$ cat config.mk
export PLATFORM = ihp-sg13g2
export DESIGN_NAME = exc_ctrl
export DESIGN_NICKNAME = d
export VERILOG_FILES = /design/src/rtl/exc_ctrl.sv
export SDC_FILE = /design/constraint.sdc
export NUM_CORES = 1
export LEC_CHECK = 0
export BUFFER_PORTS_ARGS = -buffer_cell sg13g2_buf_2
export CELL_PAD_IN_SITES_DETAIL_PLACEMENT = 0
export CELL_PAD_IN_SITES_GLOBAL_PLACEMENT = 1
export CORE_MARGIN = 35
export CORE_UTILIZATION = 24
export CTS_CLUSTER_DIAMETER = 100
export CTS_CLUSTER_SIZE = 8
export DETAILED_ROUTE_END_ITERATION = 16
export GPL_ROUTABILITY_DRIVEN = 0
export PLACE_DENSITY_LB_ADDON = 0.2
export SYNTH_ARGS = -nofsm -noshare
export SYNTH_HDL_FRONTEND = slang
export SYNTH_SLANG_ARGS = --single-unit
$ cat constraint.sdc
create_clock -name clk -period 2.8 [get_ports clk]
set_clock_uncertainty 0.15 [all_clocks]
set_input_delay 0 -clock clk [delete_from_list [all_inputs] [get_ports clk]]
set_output_delay 0 -clock clk [all_outputs]
set_load 0.1 [all_outputs]
$ cat src/rtl/exc_ctrl.sv
// MEM-stage exception controller: CP0 forwarding, interrupt sync,
// event prioritisation, flush/redirect and post-flush recovery.
module exc_ctrl #(
  parameter logic [31:0] EXC_VECTOR     = 32'h0000_0020,
  parameter int unsigned RECOVER_CYCLES = 2
) (
  input  logic        clk,
  input  logic        rst,
  input  logic [5:0]  int_i,
  input  logic        inst_valid_i,
  input  logic [31:0] inst_addr_i,
  input  logic        in_delayslot_i,
  input  logic        syscall_i,
  input  logic        eret_i,
  input  logic        inst_invalid_i,
  input  logic        trap_i,
  input  logic        ov_i,
  input  logic [31:0] cp0_status_i,
  input  logic [31:0] cp0_cause_i,
  input  logic [31:0] cp0_epc_i,
  input  logic        wb_cp0_we_i,
  input  logic [4:0]  wb_cp0_waddr_i,
  input  logic [31:0] wb_cp0_data_i,
  output logic [31:0] excepttype_o,
  output logic [31:0] current_inst_addr_o,
  output logic        is_in_delayslot_o,
  output logic [5:0]  int_sync_o,
  output logic        flush_o,
  output logic [31:0] new_pc_o
);

  localparam logic [3:0] RC = 4'(RECOVER_CYCLES);

  typedef enum logic {
    IDLE,
    RECOVER
  } state_t;

  state_t      state;
  logic [3:0]  cnt;
  logic        eret_blk;
  logic [5:0]  int_meta;
  logic [5:0]  int_sync;
  logic [31:0] status_eff;
  logic [31:0] cause_eff;
  logic [31:0] epc_eff;
  logic        int_req;
  logic [31:0] exc_code;
  logic        flush;
  logic        unused_ok;

  // Cause forwarding only replaces the software-writable IP/WP/IV fields
  always_comb begin
    status_eff = cp0_status_i;
    cause_eff  = cp0_cause_i;
    epc_eff    = cp0_epc_i;
    if (wb_cp0_we_i) begin
      case (wb_cp0_waddr_i)
        5'd12: status_eff = wb_cp0_data_i;
        5'd13: begin
          cause_eff[9:8]   = wb_cp0_data_i[9:8];
          cause_eff[23:22] = wb_cp0_data_i[23:22];
        end
        5'd14: epc_eff = wb_cp0_data_i;
        default: ;
      endcase
    end
  end

  assign unused_ok = ^{status_eff[31:16], status_eff[7:2],
                       cause_eff[31:16], cause_eff[7:0]};

  assign int_req = status_eff[0] & ~status_eff[1]
                 & (|(cause_eff[15:8] & status_eff[15:8]))
                 & ~eret_blk;

  always_comb begin
    exc_code = 32'h0;
    if (!rst && state == IDLE && inst_valid_i) begin
      if (int_req)             exc_code = 32'h1;
      else if (inst_invalid_i) exc_code = 32'ha;
      else if (syscall_i)      exc_code = 32'h8;
      else if (trap_i)         exc_code = 32'hd;
      else if (ov_i)           exc_code = 32'hc;
      else if (eret_i)         exc_code = 32'he;
    end
  end

  assign flush = (exc_code != 32'h0);

  assign excepttype_o        = exc_code;
  assign flush_o             = flush;
  assign current_inst_addr_o = flush ? inst_addr_i : 32'h0;
  assign is_in_delayslot_o   = flush & in_delayslot_i;
  assign int_sync_o          = int_sync;

  always_comb begin
    new_pc_o = 32'h0;
    if (exc_code == 32'he) new_pc_o = epc_eff;
    else if (flush)        new_pc_o = EXC_VECTOR;
  end

  // eret_blk survives RECOVER and covers the first IDLE cycle after eret
  always_ff @(posedge clk or posedge rst) begin
    if (rst) begin
      state    <= IDLE;
      cnt      <= 4'd0;
      eret_blk <= 1'b0;
      int_meta <= 6'd0;
      int_sync <= 6'd0;
    end else begin
      int_meta <= int_i;
      int_sync <= int_meta;
      case (state)
        IDLE: begin
          if (flush) begin
            state    <= RECOVER;
            cnt      <= RC;
            eret_blk <= (exc_code == 32'he);
          end else begin
            eret_blk <= 1'b0;
          end
        end
        RECOVER: begin
          if (cnt <= 4'd1) begin
            state <= IDLE;
            cnt   <= 4'd0;
          end else begin
            cnt <= cnt - 4'd1;
          end
        end
        default: state <= IDLE;
      endcase
    end
  end

endmodule

$ cat ihp-sg13g2_excerpts/config.mk
# Excerpt of ihp-sg13g2/config.mk
# The design's config.mk overrides what is set with ?=.
export DONT_USE_CELLS += \
sg13g2_lgcp_1 \
sg13g2_sighold \
sg13g2_slgcp_1 \
sg13g2_dfrbp_2
export IO_PLACER_V ?= Metal2
export IO_PLACER_H ?= Metal3
export MIN_ROUTING_LAYER    ?= Metal2
export MAX_ROUTING_LAYER    ?= Metal5
$ cat ihp-sg13g2_excerpts/tech.lef
# Excerpt of ihp-sg13g2/lef/sg13g2_tech.lef
LAYER Metal2
  TYPE ROUTING ;
  DIRECTION VERTICAL ;
  PITCH 0.48 ;
  WIDTH 0.20 ;
END Metal2
LAYER Metal3
  TYPE ROUTING ;
  DIRECTION HORIZONTAL ;
  PITCH 0.42 ;
  WIDTH 0.20 ;
END Metal3
LAYER Metal4
  TYPE ROUTING ;
  DIRECTION VERTICAL ;
  PITCH 0.48 ;
  WIDTH 0.20 ;
END Metal4
LAYER Metal5
  TYPE ROUTING ;
  DIRECTION HORIZONTAL ;
  PITCH 0.42 ;
  WIDTH 0.20 ;
END Metal5
# Excerpt of ihp-sg13g2/lef/sg13g2_stdcell.lef
SITE CoreSite
  CLASS CORE ;
  SIZE 0.48 BY 3.78 ;
END CoreSite
$ cat ihp-sg13g2_excerpts/setRC.tcl
# Excerpt of ihp-sg13g2/setRC.tcl
# Resistance in kohm and capacitance in pF, per um of wire. Final timing uses extracted values instead.
set_layer_rc -layer Metal2 -resistance 2.53519E-03 -capacitance 1.69121E-04
set_layer_rc -layer Metal3 -resistance 1.54329E-03 -capacitance 1.82832E-04
set_layer_rc -layer Metal4 -resistance 6.31424E-04 -capacitance 1.66454E-04
set_layer_rc -layer Metal5 -resistance 6.84051E-04 -capacitance 8.57431E-05
set_wire_rc -signal -resistance 2.07259E-03 -capacitance 1.73072E-04
set_wire_rc -clock -resistance 2.48603E-03 -capacitance 1.44812E-04
$ cat ihp-sg13g2_excerpts/cells.lib
/* Parts of the Liberty data used for synthesis and timing (excerpt, values as in the source). It
   holds, for a selection of cell families, the type with the most total area after synthesis of the
   first run. Some cells of the worst setup path after synthesis of the first run are included.
   Delay tables are given for some arcs of that path. Where several tables fit an arc's edges, the
   slowest sets its delay; tables that set no delay on this path are left out. Further tables are
   examples, with their first few index points only. Everything else is left out. */
/* ihp-sg13g2/lib/sg13g2_stdcell_typ_1p20V_25C.lib */
library (sg13g2_stdcell_typ_1p20V_25C) {
  delay_model : table_lookup;
  capacitive_load_unit (1,pf);
  leakage_power_unit : "1pW";
  time_unit : "1ns";
  voltage_unit : "1V";
  nom_temperature : 25;
  nom_voltage : 1.2;
  operating_conditions (sg13g2_stdcell_typ_1p20V_25C) {
    process : 1;
    temperature : 25;
    voltage : 1.2;
  }
  power_lut_template (POWER_7x7ds1) {
    variable_1 : input_transition_time;
    variable_2 : total_output_net_capacitance;
  }
  lu_table_template (TIMING_DELAY_7x7ds1) {
    variable_1 : input_net_transition;
    variable_2 : total_output_net_capacitance;
  }
  power_lut_template (passive_POWER_7x1ds1) {
    variable_1 : input_transition_time;
  }
  cell (sg13g2_a21oi_1) {
    area : 9.072;
    cell_leakage_power : 114.477;
    pin (Y) {
      direction : "output";
      function : "!((A1*A2)+B1)";
      max_capacitance : 0.3;
    }
    pin (A1) {
      direction : "input";
      capacitance : 0.00301392;
    }
    pin (A2) {
      direction : "input";
      capacitance : 0.00304949;
    }
    pin (B1) {
      direction : "input";
      capacitance : 0.00287829;
    }
  }
  cell (sg13g2_dfrbpq_1) {
    area : 48.9888;
    cell_leakage_power : 510.516;
    pin (Q) {
      direction : "output";
      function : "IQ";
      max_capacitance : 0.3;
    }
    pin (CLK) {
      direction : "input";
      capacitance : 0.00276968;
      internal_power () {
        rise_power (passive_POWER_7x1ds1) {
          index_1 ("0.0186, 0.0966");
          values ( \
            "0.0110468, 0.0106605" \
          );
        }
      }
    }
    pin (D) {
      direction : "input";
      capacitance : 0.00141962;
    }
    pin (RESET_B) {
      direction : "input";
      capacitance : 0.00508666;
    }
    ff (IQ,IQN) {
      clear : "RESET_B'";
      clocked_on : "CLK";
      next_state : "D";
    }
  }
  cell (sg13g2_mux2_1) {
    area : 18.144;
    pin (X) {
      direction : "output";
      function : "(!S*A0)+(S*A1)";
      max_capacitance : 0.3;
      timing () {
        related_pin : "S";
        timing_sense : negative_unate;
        timing_type : combinational;
        when : "(A0 * !A1)";
        cell_fall (TIMING_DELAY_7x7ds1) {
          index_1 ("0.0186, 0.0966, 0.174, 0.3294, 0.6408, 1.263, 2.5074");
          index_2 ("0.001, 0.0234, 0.039, 0.0648, 0.108, 0.18, 0.3");
          values ( \
            "0.138607, 0.204684, 0.240811, 0.299048, 0.395457, 0.555442, 0.821987", \
            "0.171992, 0.237997, 0.274246, 0.332492, 0.428918, 0.58914, 0.855724", \
            "0.193266, 0.259153, 0.295551, 0.353757, 0.450214, 0.610351, 0.876965", \
            "0.223782, 0.289763, 0.326061, 0.384371, 0.480781, 0.640974, 0.90745", \
            "0.268417, 0.334422, 0.370815, 0.429111, 0.525507, 0.685743, 0.952196", \
            "0.330238, 0.396961, 0.433315, 0.491585, 0.588106, 0.748273, 1.01484", \
            "0.412935, 0.481315, 0.517845, 0.576458, 0.672935, 0.833431, 1.0999" \
          );
        }
      }
    }
    pin (A0) {
      direction : "input";
      capacitance : 0.00278055;
    }
    pin (A1) {
      direction : "input";
      capacitance : 0.00288461;
    }
    pin (S) {
      direction : "input";
      capacitance : 0.00505031;
    }
  }
  cell (sg13g2_nor3_2) {
    area : 16.3296;
    cell_leakage_power : 185.71;
    pin (Y) {
      direction : "output";
      function : "!(A+B+C)";
      max_capacitance : 0.6;
      internal_power () {
        related_pin : "C";
        rise_power (POWER_7x7ds1) {
          index_1 ("0.0186, 0.0966");
          index_2 ("0.001, 0.0468");
          values ( \
            "0.00614623, 0.00696937", \
            "0.00595836, 0.0064926" \
          );
        }
      }
    }
    pin (A) {
      direction : "input";
      capacitance : 0.00575969;
    }
    pin (B) {
      direction : "input";
      capacitance : 0.0057518;
    }
    pin (C) {
      direction : "input";
      capacitance : 0.00557185;
    }
  }
  cell (sg13g2_nor4_2) {
    area : 21.7728;
    pin (Y) {
      direction : "output";
      function : "!(A+B+C+D)";
      max_capacitance : 0.6;
      timing () {
        related_pin : "C";
        timing_sense : negative_unate;
        timing_type : combinational;
        cell_rise (TIMING_DELAY_7x7ds1) {
          index_1 ("0.0186, 0.0966, 0.174, 0.3294, 0.6408, 1.263, 2.5074");
          index_2 ("0.001, 0.0468, 0.078, 0.1296, 0.216, 0.36, 0.6");
          values ( \
            "0.0914896, 0.366506, 0.550948, 0.855455, 1.36546, 2.2153, 3.6316", \
            "0.115165, 0.392629, 0.577629, 0.883228, 1.39341, 2.24354, 3.6603", \
            "0.13108, 0.416917, 0.602156, 0.908036, 1.41844, 2.26848, 3.6865", \
            "0.153907, 0.466131, 0.653109, 0.959166, 1.47017, 2.32141, 3.73868", \
            "0.184139, 0.555214, 0.753106, 1.06475, 1.57717, 2.42881, 3.84633", \
            "0.230443, 0.693614, 0.92144, 1.25852, 1.78741, 2.64101, 4.05772", \
            "0.308915, 0.898428, 1.17894, 1.57503, 2.16212, 3.05847, 4.48963" \
          );
        }
      }
    }
    pin (A) {
      direction : "input";
      capacitance : 0.00575888;
    }
    pin (B) {
      direction : "input";
      capacitance : 0.00571716;
    }
    pin (C) {
      direction : "input";
      capacitance : 0.00567206;
    }
    pin (D) {
      direction : "input";
      capacitance : 0.00553397;
    }
  }
}
* Word level (Yosys, flattened, before mapping)
Index checks and enable logic that the tools add are counted.
Storage, ports and cells: register bits after elaboration 18, input port bits 181, output and inout bits 104, logic and storage cells 48
Operators by class: $add $sub $neg 1, order comparisons 1, equal/unequal tests 5, muxes and demuxes 23, bitwise operators 8, reduce and logical (&&, ||, !) cells 5
Operators by type and width (count):
- $mux 32 | 4
- $mux 4 | 9
- $eq 32x4->1 const B | 1
- $mux 16 | 2
- $reduce_bool 32->1 | 1
- $eq 5x4->1 const B | 3
- $and 8x8->8 | 1
- $pmux 4 s2 | 1
- $reduce_or 8->1 | 1
- $mux 6 | 1
- $and 1x1->1 | 4
- $le 4x1->1 const B | 1
- $mux 2 | 2
- $sub 4x1->4 const B | 1
- $mux 1 | 3
- $not 1->1 | 3
- $logic_and 1x1->1 | 2
- $ne 2x2->1 const B | 1
- $pmux 1 s2 | 1
- $logic_not 1->1 | 1

* Depth between registers and ports, before layout
Gate-level depths: netlist of the first run.
word-level depth 12, gate-level depth with buffers 8, mapped depth without buffers 6

* Worst setup path before layout of the first run
Ideal clock, no wire load.
kind input -> output, from in wb_cp0_waddr_i[4], to out new_pc_o[18], arrival time 1919 ps, data required time 2650 ps, path slack 731 ps, cell stages on the path 6, path buffers 0, path through nand2b_2 -> nor4_2 -> mux2_1 -> a221oi_1 -> a21oi_2 -> nor3_1
On the way: cells in the longest elaborated chain, start to end 11, elaborated cells between the ends (all ways) 19, classes of those cells eq/ne (4); mux (9); bitwise (5); reduce/logical (1)
Ends and longest elaborated chain:
- start: declaration | line 22 | input logic [4:0] wb_cp0_waddr_i,
- $eq 5x4->1 | line 58 | case (wb_cp0_waddr_i)
- $mux 2 / $mux 16 (equally long branches) | line 58
- $mux 2 / $mux 16 (equally long branches) | line 57 | if (wb_cp0_we_i) begin
- $and 8x8->8 / $not 1->1 (equally long branches) | line 74, 73
- $reduce_or 8->1 / $and 1x1->1 (equally long branches) | line 74, 73
- $and 1x1->1 | line 74 | & (|(cause_eff[15:8] & status_eff[15:8]))
- $and 1x1->1 | line 75 | & ~eret_blk;
- $mux 4 | line 80 | if (int_req) exc_code = 32'h1;
- $mux 4 | line 79 | if (!rst && state == IDLE && inst_valid_i) begin
- $eq 32x4->1 | line 99 | if (exc_code == 32'he) new_pc_o = epc_eff;
- $mux 32 * | line 99
- end: declaration | line 29 | output logic [31:0] new_pc_o
Every way passes the cells marked *; elsewhere a longest branch is shown, timed or not.

* Final worst setup path of the first run
from in rst, to out new_pc_o[26]
On the way: cells in the longest elaborated chain, start to end 6
Ends and longest elaborated chain:
- start: declaration | line 8 | input logic rst,
- $logic_not 1->1 (no line)
- $logic_and 1x1->1 (2 in a row) | line 79
- $mux 4 | line 79
- $eq 32x4->1 | line 99
- $mux 32 | line 99
No other way between the ends.

* Cells and area after synthesis of the first run, for the excerpt's cell types
Instances and area:
- dfrbpq_1 | count 18, area 881.8 um^2
- nor3_2 | count 30, area 489.9 um^2
- a21oi_1 | count 36, area 326.6 um^2
- mux2_1 | count 4, area 72.6 um^2
- nor4_2 | count 1, area 21.8 um^2
- other types (23) | count 181, area 1630.8 um^2
- all cells | count 270, area 3423.5 um^2

* Slew, load and delay along the worst setup path after synthesis of the first run
Ideal clock, no wire load.
Launch: kind input -> output, input arrival 0.0000 ns
Arc by arc:
- nand2b_2 | pins A_N->Y, edges fall->fall, input slew 0.0000 ns, load 0.0144 pF, arc delay 0.1054 ns, output arrival 0.1054 ns
- nor4_2 | pins C->Y, edges fall->rise, input slew 0.0573 ns, load 0.0153 pF, arc delay 0.1894 ns, output arrival 0.2948 ns
- mux2_1 | pins S->X, edges rise->fall, input slew 0.1921 ns, load 0.0029 pF, arc delay 0.2025 ns, output arrival 0.4974 ns
- a221oi_1 | pins B1->Y, edges fall->rise, input slew 0.0346 ns, load 0.0142 pF, arc delay 0.2198 ns, output arrival 0.7172 ns
- a21oi_2 | pins A1->Y, edges rise->fall, input slew 0.2442 ns, load 0.0377 pF, arc delay 0.2095 ns, output arrival 0.9267 ns
- nor3_1 | pins A->Y, edges fall->rise, input slew 0.1613 ns, load 0.1000 pF, arc delay 0.9925 ns, output arrival 1.9192 ns
At the end point: arrival time 1.9192 ns, data required time 2.6500 ns, path slack 0.7308 ns

==> out/qor.csv, run 1 <==
stage;metric;value;unit
clocking;cts.path.max_buffers;2;
setup_path;crit_chain;dlygate4sd3_1, buf_2, nor2_1, and2_1, nand4_1, buf_1, nor3_2, buf_2;
setup_path;max_stage_delay;0.53;ns
sta;setup_viol;0;
clocking;cts.clk_slew.worst_paths;0.04;ns
run;maxCapViolations;0;
drt;wl;17600;um
synth;synth_top_area_cell;dfrbpq_1;
drt;drt-pass1-iter-count;5;
setup_path;end_kind;output port;
global_route;grt_max_degree;9;
global_route;grt_first_pass_wirelength;23700;um
synth;synthTopCellsByArea;dfrbpq_1, nor3_2, a21oi_1;
setup_path;cp_num_buf_inv;4;
sta;fmax;489;MHz
run_status;status;finished, final reports clean;
sta;tns;0;ns
clocking;cts_tree;built;
floorplan;num_tap_cells;0;
place;hpwl;16100;um
final_layout;diodes;0;
drt;postRouteAntennaNets;0;
floorplan;fp.dieW;189;um
drt;highest_layer;Metal4;
floorplan;initial_core_util;25.4;%
floorplan;ios;285;
global_route;antenna_found_initial;0;
setup_path;cp-start-kind;input pin;
power;peakVddDrop;0.00323;V
final_layout;final_nets;684;
drt;drt_iter0_markers;71;
global_route;first_global_vias;2627;
setup_path;crit_path_max_fanout;8;
drt;metal2_length;9970;um
synth;synthDistinctLibCells;28;
clocking;cts_buffers;5;
sta;fin_crit_sh;73.0;%
drt;post-route-drc-count;0;
sta;drv_fanout;0;
synth;yosysWarnings;1;
drt;wl_per_cell;35.0;um
setup_path;crit_top_cell;buf_2;
drt;wl_metal4;66;um
clocking;cts_sinks;18;
setup_path;crit_arrival;1.89;ns
setup_path;cp.required;2.65;ns
sta;worst_pin_slew;0.603;ns
floorplan;dieArea;35900;um^2
drt;vias_per_cell;4.80;
floorplan;std_cell_rows;30;
setup_path;cpLargestDelayFamily;buffers and inverters;
synth;syn_inst;270;
sta;hold_viol_final;0;
sta;period_needed;2.04;ns
global_route;overflow;0;
setup_path;setup.worst_path.class;input pin to output port;
floorplan;core_area;13500;um^2
synth;synth_seq_cells;18;
synth;synthFlopType;dfrbpq_1;
synth;synth.most_common_cell;buf_1;
sta;rsz0062_at_grt;false;
synth;synth.avg_cell_area;12.7;um^2
floorplan;die_h;189;um
place;port_buffers;210;
drt;num_vias;2412;
clocking;clk_latency;0.18;ns
final_layout;nFillCells;916;
synth;ys_top_cells_by_count;buf_1, a21oi_1, and2_1;
final_layout;area_growth_syn_to_layout;61.1;%
clocking;cts-root-buf;buf_4;
synth;synth_top_area_share;25.8;%
synth;syn_area;3420;um^2
global_route;gr-usage-all-layers;6.24;%
setup_path;crit_slowest_cell;nand4_1;
sta;slew_headroom;75.9;%
clocking;cts_max_level;2;
power;p_leak;0.526;uW
clocking;postCtsSetupRepairBufs;0;
final_layout;multi_input_area;2080;um^2
drt;metal3_length;7560;um
place;place_area;5320;um^2
final_layout;regArea;882;um^2
sta;holdWs;0.0459;ns
setup_path;regToRegSetupSlack;1.24;ns
final_layout;fin_area;5520;um^2
power;power_density;183;nW/um^2
sta;drv_slew;0;
min_path;hold_path.class;register to register;
synth;synth.yosys.seq_area_share;25.8;%
final_layout;drive_gt1_share;49.5;%
power by group:
part | switching, uW | internal (uW)
Clock | 54.2 | 67.5
Sequential | 13.5 | 376
Combinational | 359 | 136
metal layers:
| metal | up-vias | global-route usage (%) |
|---|---|---|
| Metal3 | 6 | 9.79 |
| Metal4 | 0 | 0 |
| Metal5 | - | 0 |
| Metal2 | 1072 | 15.8 |
| Metal1 | 1334 | - |
final cells by class:
type | instances | share of cell area (%)
Sequential cell | 18 | 16.0
Tie cell | 28 | 3.68
Timing Repair Buffer | 245 | 40.3
Multi-Input combinational cell | 197 | 37.7
Clock inverter | 2 | 0.197
Inverter | 8 | 0.789
Clock buffer | 5 | 1.32
stage by stage:
stage / power (uW) / worst slack (ns) / instances / util (%)
finish: 1010 / 0.757 / 503 / 40.9
global route: 1060 / 0.540 / 503 / 40.9
global placement: 875 / 0.838 / 489 / 39.4
detailed placement: 879 / 0.818 / 489 / 39.4
floorplan: 760 / 0.731 / 297 / -
CTS: 1010 / 0.639 / 503 / 40.9
layout by cell type, fill, tap and decap left out, drive strengths merged, types with 3 or more instances in the layout:
cell           n
a21oi         38
a22oi          8
and2          34
buf          243
dfrbpq        18
dlygate4sd3    7
inv           10
mux2           4
nand2          9
nand2b         6
nor2           9
nor2b         31
nor3          40
nor4           3
o21ai          6
tielo         28
cells by family after synthesis:
logic type	count (synthesis)	share of synthesized area, %
flops	18	25.8
other cells	1	0.212
mux	4	2.12
buf+inv	54	13.2
simple gates	138	43.0
compound gates	55	15.7
final timing paths:
check | startpoint | end | cells after the start
max | rst | new_pc_o[26] | 8
min in group asynchronous | rst | cnt[0] | 3
min | int_meta[4] | int_sync_o[4] | 0
max in group asynchronous | rst | int_sync_o[2] | 4
max reg2reg | state | eret_blk | 5
min reg2reg | int_meta[4] | int_sync_o[4] | 0
repair_timing:
action                                 CTS  global route
gates resized for setup                  0             0
endpoints found under the hold margin    9             0
hold buffers                             7             0
sequential cells by signal, indices dropped and copies added (netlist names):
name        count
state           1
int_meta        6
cnt             4
eret_blk        1
int_sync_o      6
(Power assumes the default switching activity.)
==> run 2, diff against run 1 <==
Settings changed: ABC_AREA from default to 1, CORE_UTILIZATION 24 to 18.
Clock period 2.8 ns to 1.65 ns, I/O delays scaled along.
==> run 2 against run 1 <==
Via count increased by 6.2%. Wire length increased by 13%. Clock power increased by 70%. Critical endpoint is now current_inst_addr_o[8]. Largest cell class unchanged. Largest power group unchanged.
==> out/qor.csv, run 2 <==
stage;metric;value;unit;change
run_status;status;finished, final reports clean;;
floorplan;initial_core_util;18.8;%;-6.5 points
synth;syn_area;3240;um^2;-5.4%
setup_path;crit_path_max_fanout;7;;-1
sta;period_needed;1.60;ns;
synth;synth_compound_area_share;11.8;%;-3.9 points
clocking;cts.clk_slew.worst_paths;0.04;ns;about the same
floorplan;std_cell_rows;34;;+13%
min_path;hold_path.class;input pin to asynchronous set/reset pin;;
drt;drt_iter0_markers;138;;+94%
floorplan;fp.dieW;204;um;+7.8%
synth;synth_comb_area_leader;simple AND/OR/NAND/NOR gates;;
final_layout;regArea;882;um^2;unchanged
final_layout;nFillCells;987;;+7.8%
global_route;gr-usage-all-layers;5.88;%;-0.37 points
synth;synthMuxAreaShare;0;%;-2.1 points
setup_path;crit_start;wb_cp0_we_i;;
synth;synth_top_area_cell;dfrbpq_1;;
place;place_area;7930;um^2;+49%
sta;drv_slew;0;;unchanged
synth;synth-xor-area-share;0.448;%;+0.45 points
power;p_leak;0.664;uW;+26%
sta;setup_viol;0;;unchanged
power;peakVddDrop;0.00350;V;+8.5%
sta;worst_pin_slew;0.240;ns;-0.363 ns
clocking;cts.path.max_buffers;2;;unchanged
drt;num_vias;2562;;+6.2%
clocking;cts_max_level;2;;unchanged
synth;synth-simple-area-share;45.5;%;+2.5 points
final_layout;final_common_cell;buf_2;;
sta;tns;0;ns;unchanged
global_route;grt_max_degree;9;;unchanged
synth;synthDistinctLibCells;24;;-14%
final_layout;area_growth_syn_to_layout;170;%;
clocking;clk_latency;0.18;ns;about the same
final_layout;multi_input_area;2090;um^2;+0.52%
synth;synthTopCellsByArea;dfrbpq_1, nor2_1, nand2b_1;;
sta;fmax;626;MHz;
floorplan;core_area;17200;um^2;+28%
synth;yosysWarnings;1;;unchanged
drt;vias_per_cell;4.54;;-5.3%
synth;synth_top_area_share;27.2;%;+1.5 points
run;maxCapViolations;0;;unchanged
drt;postRouteAntennaNets;0;;unchanged
floorplan;ios;285;;unchanged
drt;wl;19900;um;+13%
global_route;antenna_found_initial;0;;unchanged
synth;synth.yosys.seq_area_share;27.2;%;+1.5 points
clocking;cts-root-buf;buf_4;;
global_route;grt_first_pass_wirelength;25300;um;+7.1%
power;power;2320;uW;+130%
setup_path;cp-start-kind;input pin;;
setup_path;cp.required;1.50;ns;-1.15 ns
synth;syn_inst;291;;+7.8%
place;port_buffers;210;;unchanged
sta;finalWorstSetupSlack;0.0515;ns;-0.705 ns
clocking;cts_sinks;18;;unchanged
sta;slew_headroom;90.4;%;+14 points
setup_path;rr_startpoint;state;;
floorplan;die_h;204;um;+7.8%
setup_path;end_kind;output port;;
floorplan;dieArea;41700;um^2;+16%
final_layout;diodes;0;;unchanged
drt;wl_per_cell;35.2;um;+0.78%
place;hpwl;18100;um;+12%
final_layout;final_cell_mix;buf_2, buf_16, buf_1;;
synth;synthFlopType;dfrbpq_1;;
sta;fin_crit_sh;96.9;%;
setup_path;setup.worst_path.class;input pin to output port;;
setup_path;crit_arrival;1.45;ns;-0.44 ns
final_layout;drive_gt1_share;56.7;%;+7.2 points
final_layout;fin_area;8760;um^2;+59%
power;power_density;265;nW/um^2;+45%
synth;synth_seq_cells;18;;unchanged
floorplan;num_tap_cells;0;;unchanged
global_route;first_global_vias;2606;;-0.80%
synth;synth.avg_cell_area;11.1;um^2;-12%
sta;rsz0062_at_grt;true;;
synth;synth.most_common_cell;nor2_1;;
sta;drv_fanout;0;;unchanged
place;dp_slack;-0.0644;ns;-0.883 ns
clocking;cts_tree;built;;
drt;post-route-drc-count;0;;unchanged
synth;ys_top_cells_by_count;nor2_1, nand2b_1, buf_1;;
global_route;overflow;0;;unchanged
drt;drt-pass1-iter-count;4;;-1
sta;hold_viol_final;0;;unchanged
clocking;cts_buffers;5;;unchanged
final_layout;final_nets;745;;+8.9%
[run 2: cell types whose count changed after synthesis, sizes merged, moves of 9 or more]
cell / before / now
a21oi: 38 / 13
nand2: 9 / 18
nand2b: 6 / 38
and2: 34 / 1
nor2: 9 / 50
nor3: 40 / 2
nand3: 2 / 15
o21ai: 6 / 28
inv: 8 / 20
[run 2: cell type report]
type / instances / area share (%)
clock buffer: 5 / 0.829
clock inverter: 2 / 0.124
inverter: 20 / 1.45
multi-input combinational: 210 / 23.9
sequential: 18 / 10.1
tie: 28 / 2.32
timing repair buffer: 281 / 61.3
[run 2: critical path, cell delays in order]
cell	delay (ns)
buf_2	0.05
nor2b_2	0.16
nand3_1	0.13
buf_2	0.12
nand2b_1	0.06
nand3_1	0.08
nand2_1	0.06
nor2_2	0.04
nand2_2	0.04
nand2_2	0.06
buf_1	0.08
nand3_1	0.07
inv_4	0.04
nor2_2	0.10
buf_8	0.13
buf_1	0.08
nor2b_2	0.06
buf_16	0.10
[run 2: timing repair]
item / in CTS / in global routing
endpoints found under the hold margin: 6 / 0
setup endpoints to repair: 51 / 67
hold buffers: 6 / 0
setup buffers: 7 / 15
resized for setup: 18 / 54
pin swaps: 1 / 14
[run 2: final timing paths]
| kind | slack (ns) | depth (start not counted) | endpoint |
|---|---|---|---|
| max in group asynchronous | 0.88 | 4 | int_sync_o[3] |
| min in group clk | 0.04 | 0 | int_sync_o[2] |
| worst min-delay path | 0.03 | 2 | cnt[0] |
| worst max-delay path | 0.05 | 18 | current_inst_addr_o[8] |
| worst min register to register | 0.04 | 0 | int_sync_o[2] |
| worst max register to register | 0.36 | 9 | cnt[1] |
[run 2: metal layers]
| metal | vias up | wire length [um] | GRT usage, % |
|---|---|---|---|
| Metal1 | 1430 | - | - |
| Metal2 | 1108 | 13100 | 17.0 |
| Metal3 | 24 | 6690 | 7.55 |
| Metal4 | 0 | 77 | 0 |
| Metal5 | - | 0 | 0 |
[run 2: through the flow]
step	util, %	std cells	hold WS (ns)
after global placement	46.1	530	-0.0583
after global routing	50.9	564	0.0425
after CTS	47.8	550	0.0423
after detailed placement	46.1	530	-0.0585
after floorplan	-	318	-0.118
final	50.9	564	0.0298
[run 2: logic make-up (layout without fill, tap and decap cells)]
| group | count (synthesis) | count (layout) |
|---|---|---|
| simple gates | 167 | 167 |
| other cells | 1 | 28 |
| xor+xnor | 1 | 1 |
| flops | 18 | 18 |
| buf+inv | 62 | 308 |
| compound gates | 42 | 42 |
[run 2: power breakdown]
part           internal, uW  switching, uW
combinational           643            786
sequential              654           26.2
clock                   115           93.3
==> run 3, diff against run 2 <==
Settings changed: BUFFER_PORTS_ARGS -buffer_cell sg13g2_buf_2 to default, CORE_UTILIZATION 18 to 35, DONT_BUFFER_PORTS from default to 1.
==> run 3 against run 2 <==
Wire length is 14% lower. Fmax up 2.3%. Sequential power rose by 4.4%. Final cell count is 28% lower. Combinational power decreased by 28%. Critical path depth down 2.
==> out/qor.csv, run 3 (synthesis results as in run 2) <==
stage;metric;value;unit;change
setup_path;cp.required;1.50;ns;about the same
setup_path;crit_path_max_fanout;8;;+1
sta;drv_slew;0;;unchanged
power;power;1950;uW;-16%
global_route;gr-usage-all-layers;7.69;%;+1.8 points
global_route;antenna_found_initial;0;;unchanged
global_route;overflow;0;;unchanged
final_layout;final_common_cell;buf_8;;
floorplan;ios;285;;unchanged
floorplan;dieArea;27600;um^2;-34%
run_status;status;finished, final reports clean;;
global_route;grt_max_degree;9;;unchanged
setup_path;cpLargestDelayFamily;simple AND/OR/NAND/NOR gates;;
floorplan;core_area;8710;um^2;-49%
power;peakVddDrop;0.00402;V;+15%
min_path;hold_path.class;input pin to output port;;
setup_path;rr_startpoint;eret_blk;;
min_path;min-delay-start;inst_addr_i[15];;
floorplan;std_cell_rows;24;;-29%
setup_path;cp_num_buf_inv;5;;-2
setup_path;timing.rr.end;state;;
place;dp_slack;-0.0524;ns;+0.0120 ns
setup_path;setup.worst_path.class;input pin to output port;;
place;dp_cells;377;;-29%
floorplan;die_h;166;um;-19%
clocking;cts.path.max_buffers;2;;unchanged
drt;wl_metal4;243;um;+220%
drt;wl_per_cell;41.7;um;+18%
clocking;clk_latency;0.18;ns;about the same
floorplan;num_tap_cells;0;;unchanged
global_route;grt_first_pass_wirelength;21500;um;-15%
run;maxCapViolations;0;;unchanged
place;hpwl;15300;um;-16%
clocking;cts_max_level;2;;unchanged
sta;finalWorstSetupSlack;0.0880;ns;+0.0365 ns
sta;fmax;640;MHz;+2.3%
drt;vias_per_cell;5.25;;+16%
drt;metal3_length;7010;um;+4.8%
min_path;hold_end;current_inst_addr_o[15];;
setup_path;crit_slowest_cell;buf_8;;
drt;post-route-drc-count;0;;unchanged
final_layout;area_growth_syn_to_layout;69.4;%;
drt;drt_iter0_markers;150;;+8.7%
final_layout;utilization;63.0;%;+12 points
final_layout;nFillCells;476;;-52%
clocking;cts-root-buf;buf_4;;
min_path;hold_depth;2;;
drt;num_vias;2141;;-16%
setup_path;crit_chain;nand2_2, nor2b_2, buf_1, nand4_1, nand3_1, nand2_1, nor2_1, nand2_1, nand2_2, nand3_1, nor2_2, inv_2, buf_4, buf_4, nor2_1, buf_8;;
setup_path;rr_worst_depth;8;;-1
final_layout;diodes;0;;unchanged
floorplan;fp.dieW;166;um;-19%
sta;period_needed;1.56;ns;-0.0365 ns
clocking;cts_buffers;5;;unchanged
floorplan;initial_core_util;37.2;%;+18 points
power;power_density;355;nW/um^2;+34%
final_layout;final_nets;589;;-21%
place;port_buffers;0;;-100%
final_layout;drive_gt1_share;35.0;%;-22 points
setup_path;regToRegSetupSlack;0.40;ns;+0.04 ns
sta;fin_crit_sh;94.7;%;-2.2 points
sta;worst_pin_slew;0.470;ns;+0.230 ns
setup_path;max_stage_delay;0.14;ns;-0.02 ns
clocking;cts_sinks;18;;unchanged
final_layout;final_cell_mix;buf_8, nor2_1, nand2b_1;;
sta;rsz0062_at_grt;true;;
sta;hold_viol_final;0;;unchanged
drt;metal2_length;9780;um;-25%
global_route;first_global_vias;1992;;-24%
sta;setup_viol;0;;unchanged
power;p_leak;0.266;uW;-60%
sta;slew_headroom;81.2;%;-9.2 points
setup_path;cp-start-kind;input pin;;
clocking;cts_tree;built;;
setup_path;crit_arrival;1.41;ns;-0.04 ns
sta;drv_fanout;0;;unchanged
drt;drt-pass1-iter-count;4;;unchanged
drt;wl;17000;um;-14%
setup_path;end_kind;output port;;
drt;postRouteAntennaNets;0;;unchanged
final_layout;instances_no_fill;408;;-28%
==> run 3: cell count changes in the layout (fill, tap and decap cells not counted), moves of 5 or more <==
| cell | delta |
|---|---|
| buf_2 | -137 |
| buf_16 | -73 |
| buf_8 | +55 |
| nor2_1 | +31 |
| nor2_2 | -31 |
| buf_1 | -17 |
| buf_4 | +11 |
| dlygate4sd3_1 | +5 |
==> run 3: worst max path at each step <==
stage | cells past startpoint | to | slack (ns) | start
floorplan | 14 | new_pc_o[0] | -0.1 | wb_cp0_waddr_i[2]
global placement | 16 | current_inst_addr_o[0] | -0.001 | wb_cp0_waddr_i[2]
detailed placement | 16 | current_inst_addr_o[0] | -0.05 | wb_cp0_waddr_i[2]
CTS | 9 | new_pc_o[25] | 0.03 | eret_i
global route | 15 | new_pc_o[11] | -0.05 | wb_cp0_waddr_i[1]
finish | 16 | new_pc_o[26] | 0.09 | wb_cp0_waddr_i[2]
==> run 3: repair_timing <==
action / CTS / global route
setup buffers: 1 / 12
hold buffers: 9 / 2
gates resized for setup: 1 / 13
pin swaps: 0 / 4
hold endpoints to repair: 11 / 2
setup endpoints to repair: 10 / 60
==> run 3: area by class of cell <==
cell class / count / area [um^2] / area share [%]
inverter: 20 / 127 / 2.31
timing repair buffer: 125 / 2230 / 40.6
tie: 28 / 203 / 3.70
clock inverter: 2 / 10.9 / 0.198
sequential: 18 / 882 / 16.1
clock buffer: 5 / 72.6 / 1.32
multi-input combinational: 210 / 1960 / 35.8
==> run 3: per-layer routing <==
metal	part of all wire [%]	global-route usage (%)	vias to the layer above
Metal5	0	0	-
Metal4	1.4	0	0
Metal3	41	11.6	47
Metal2	57	20.0	979
Metal1	-	-	1115
==> run 3: power breakdown <==
part / switching, uW / internal (uW)
sequential: 56.1 / 654
combinational: 684 / 346
clock: 93.3 / 115
==> run 3: worst reg2reg max path: stages, from the launching register on <==
cell and delay [ns]:
dfrbpq_1 0.18, nor3_1 0.13, nand2_2 0.10, nand3_1 0.06
buf_4 0.10, inv_4 0.03, nor2_2 0.12, buf_2 0.17
nand2b_1 0.09
==> run 3: metrics by stage <==
stage                     cell area, um^2  hold WS [ns]   TNS, ns
after floorplan                      3520        -0.118     -4.01
after global placement               5080        -0.117  -0.00117
after detailed placement             5080        -0.117    -0.270
after CTS                            5320       0.00758         0
after global routing                 5490        0.0307    -0.583
final                                5490        0.0251         0
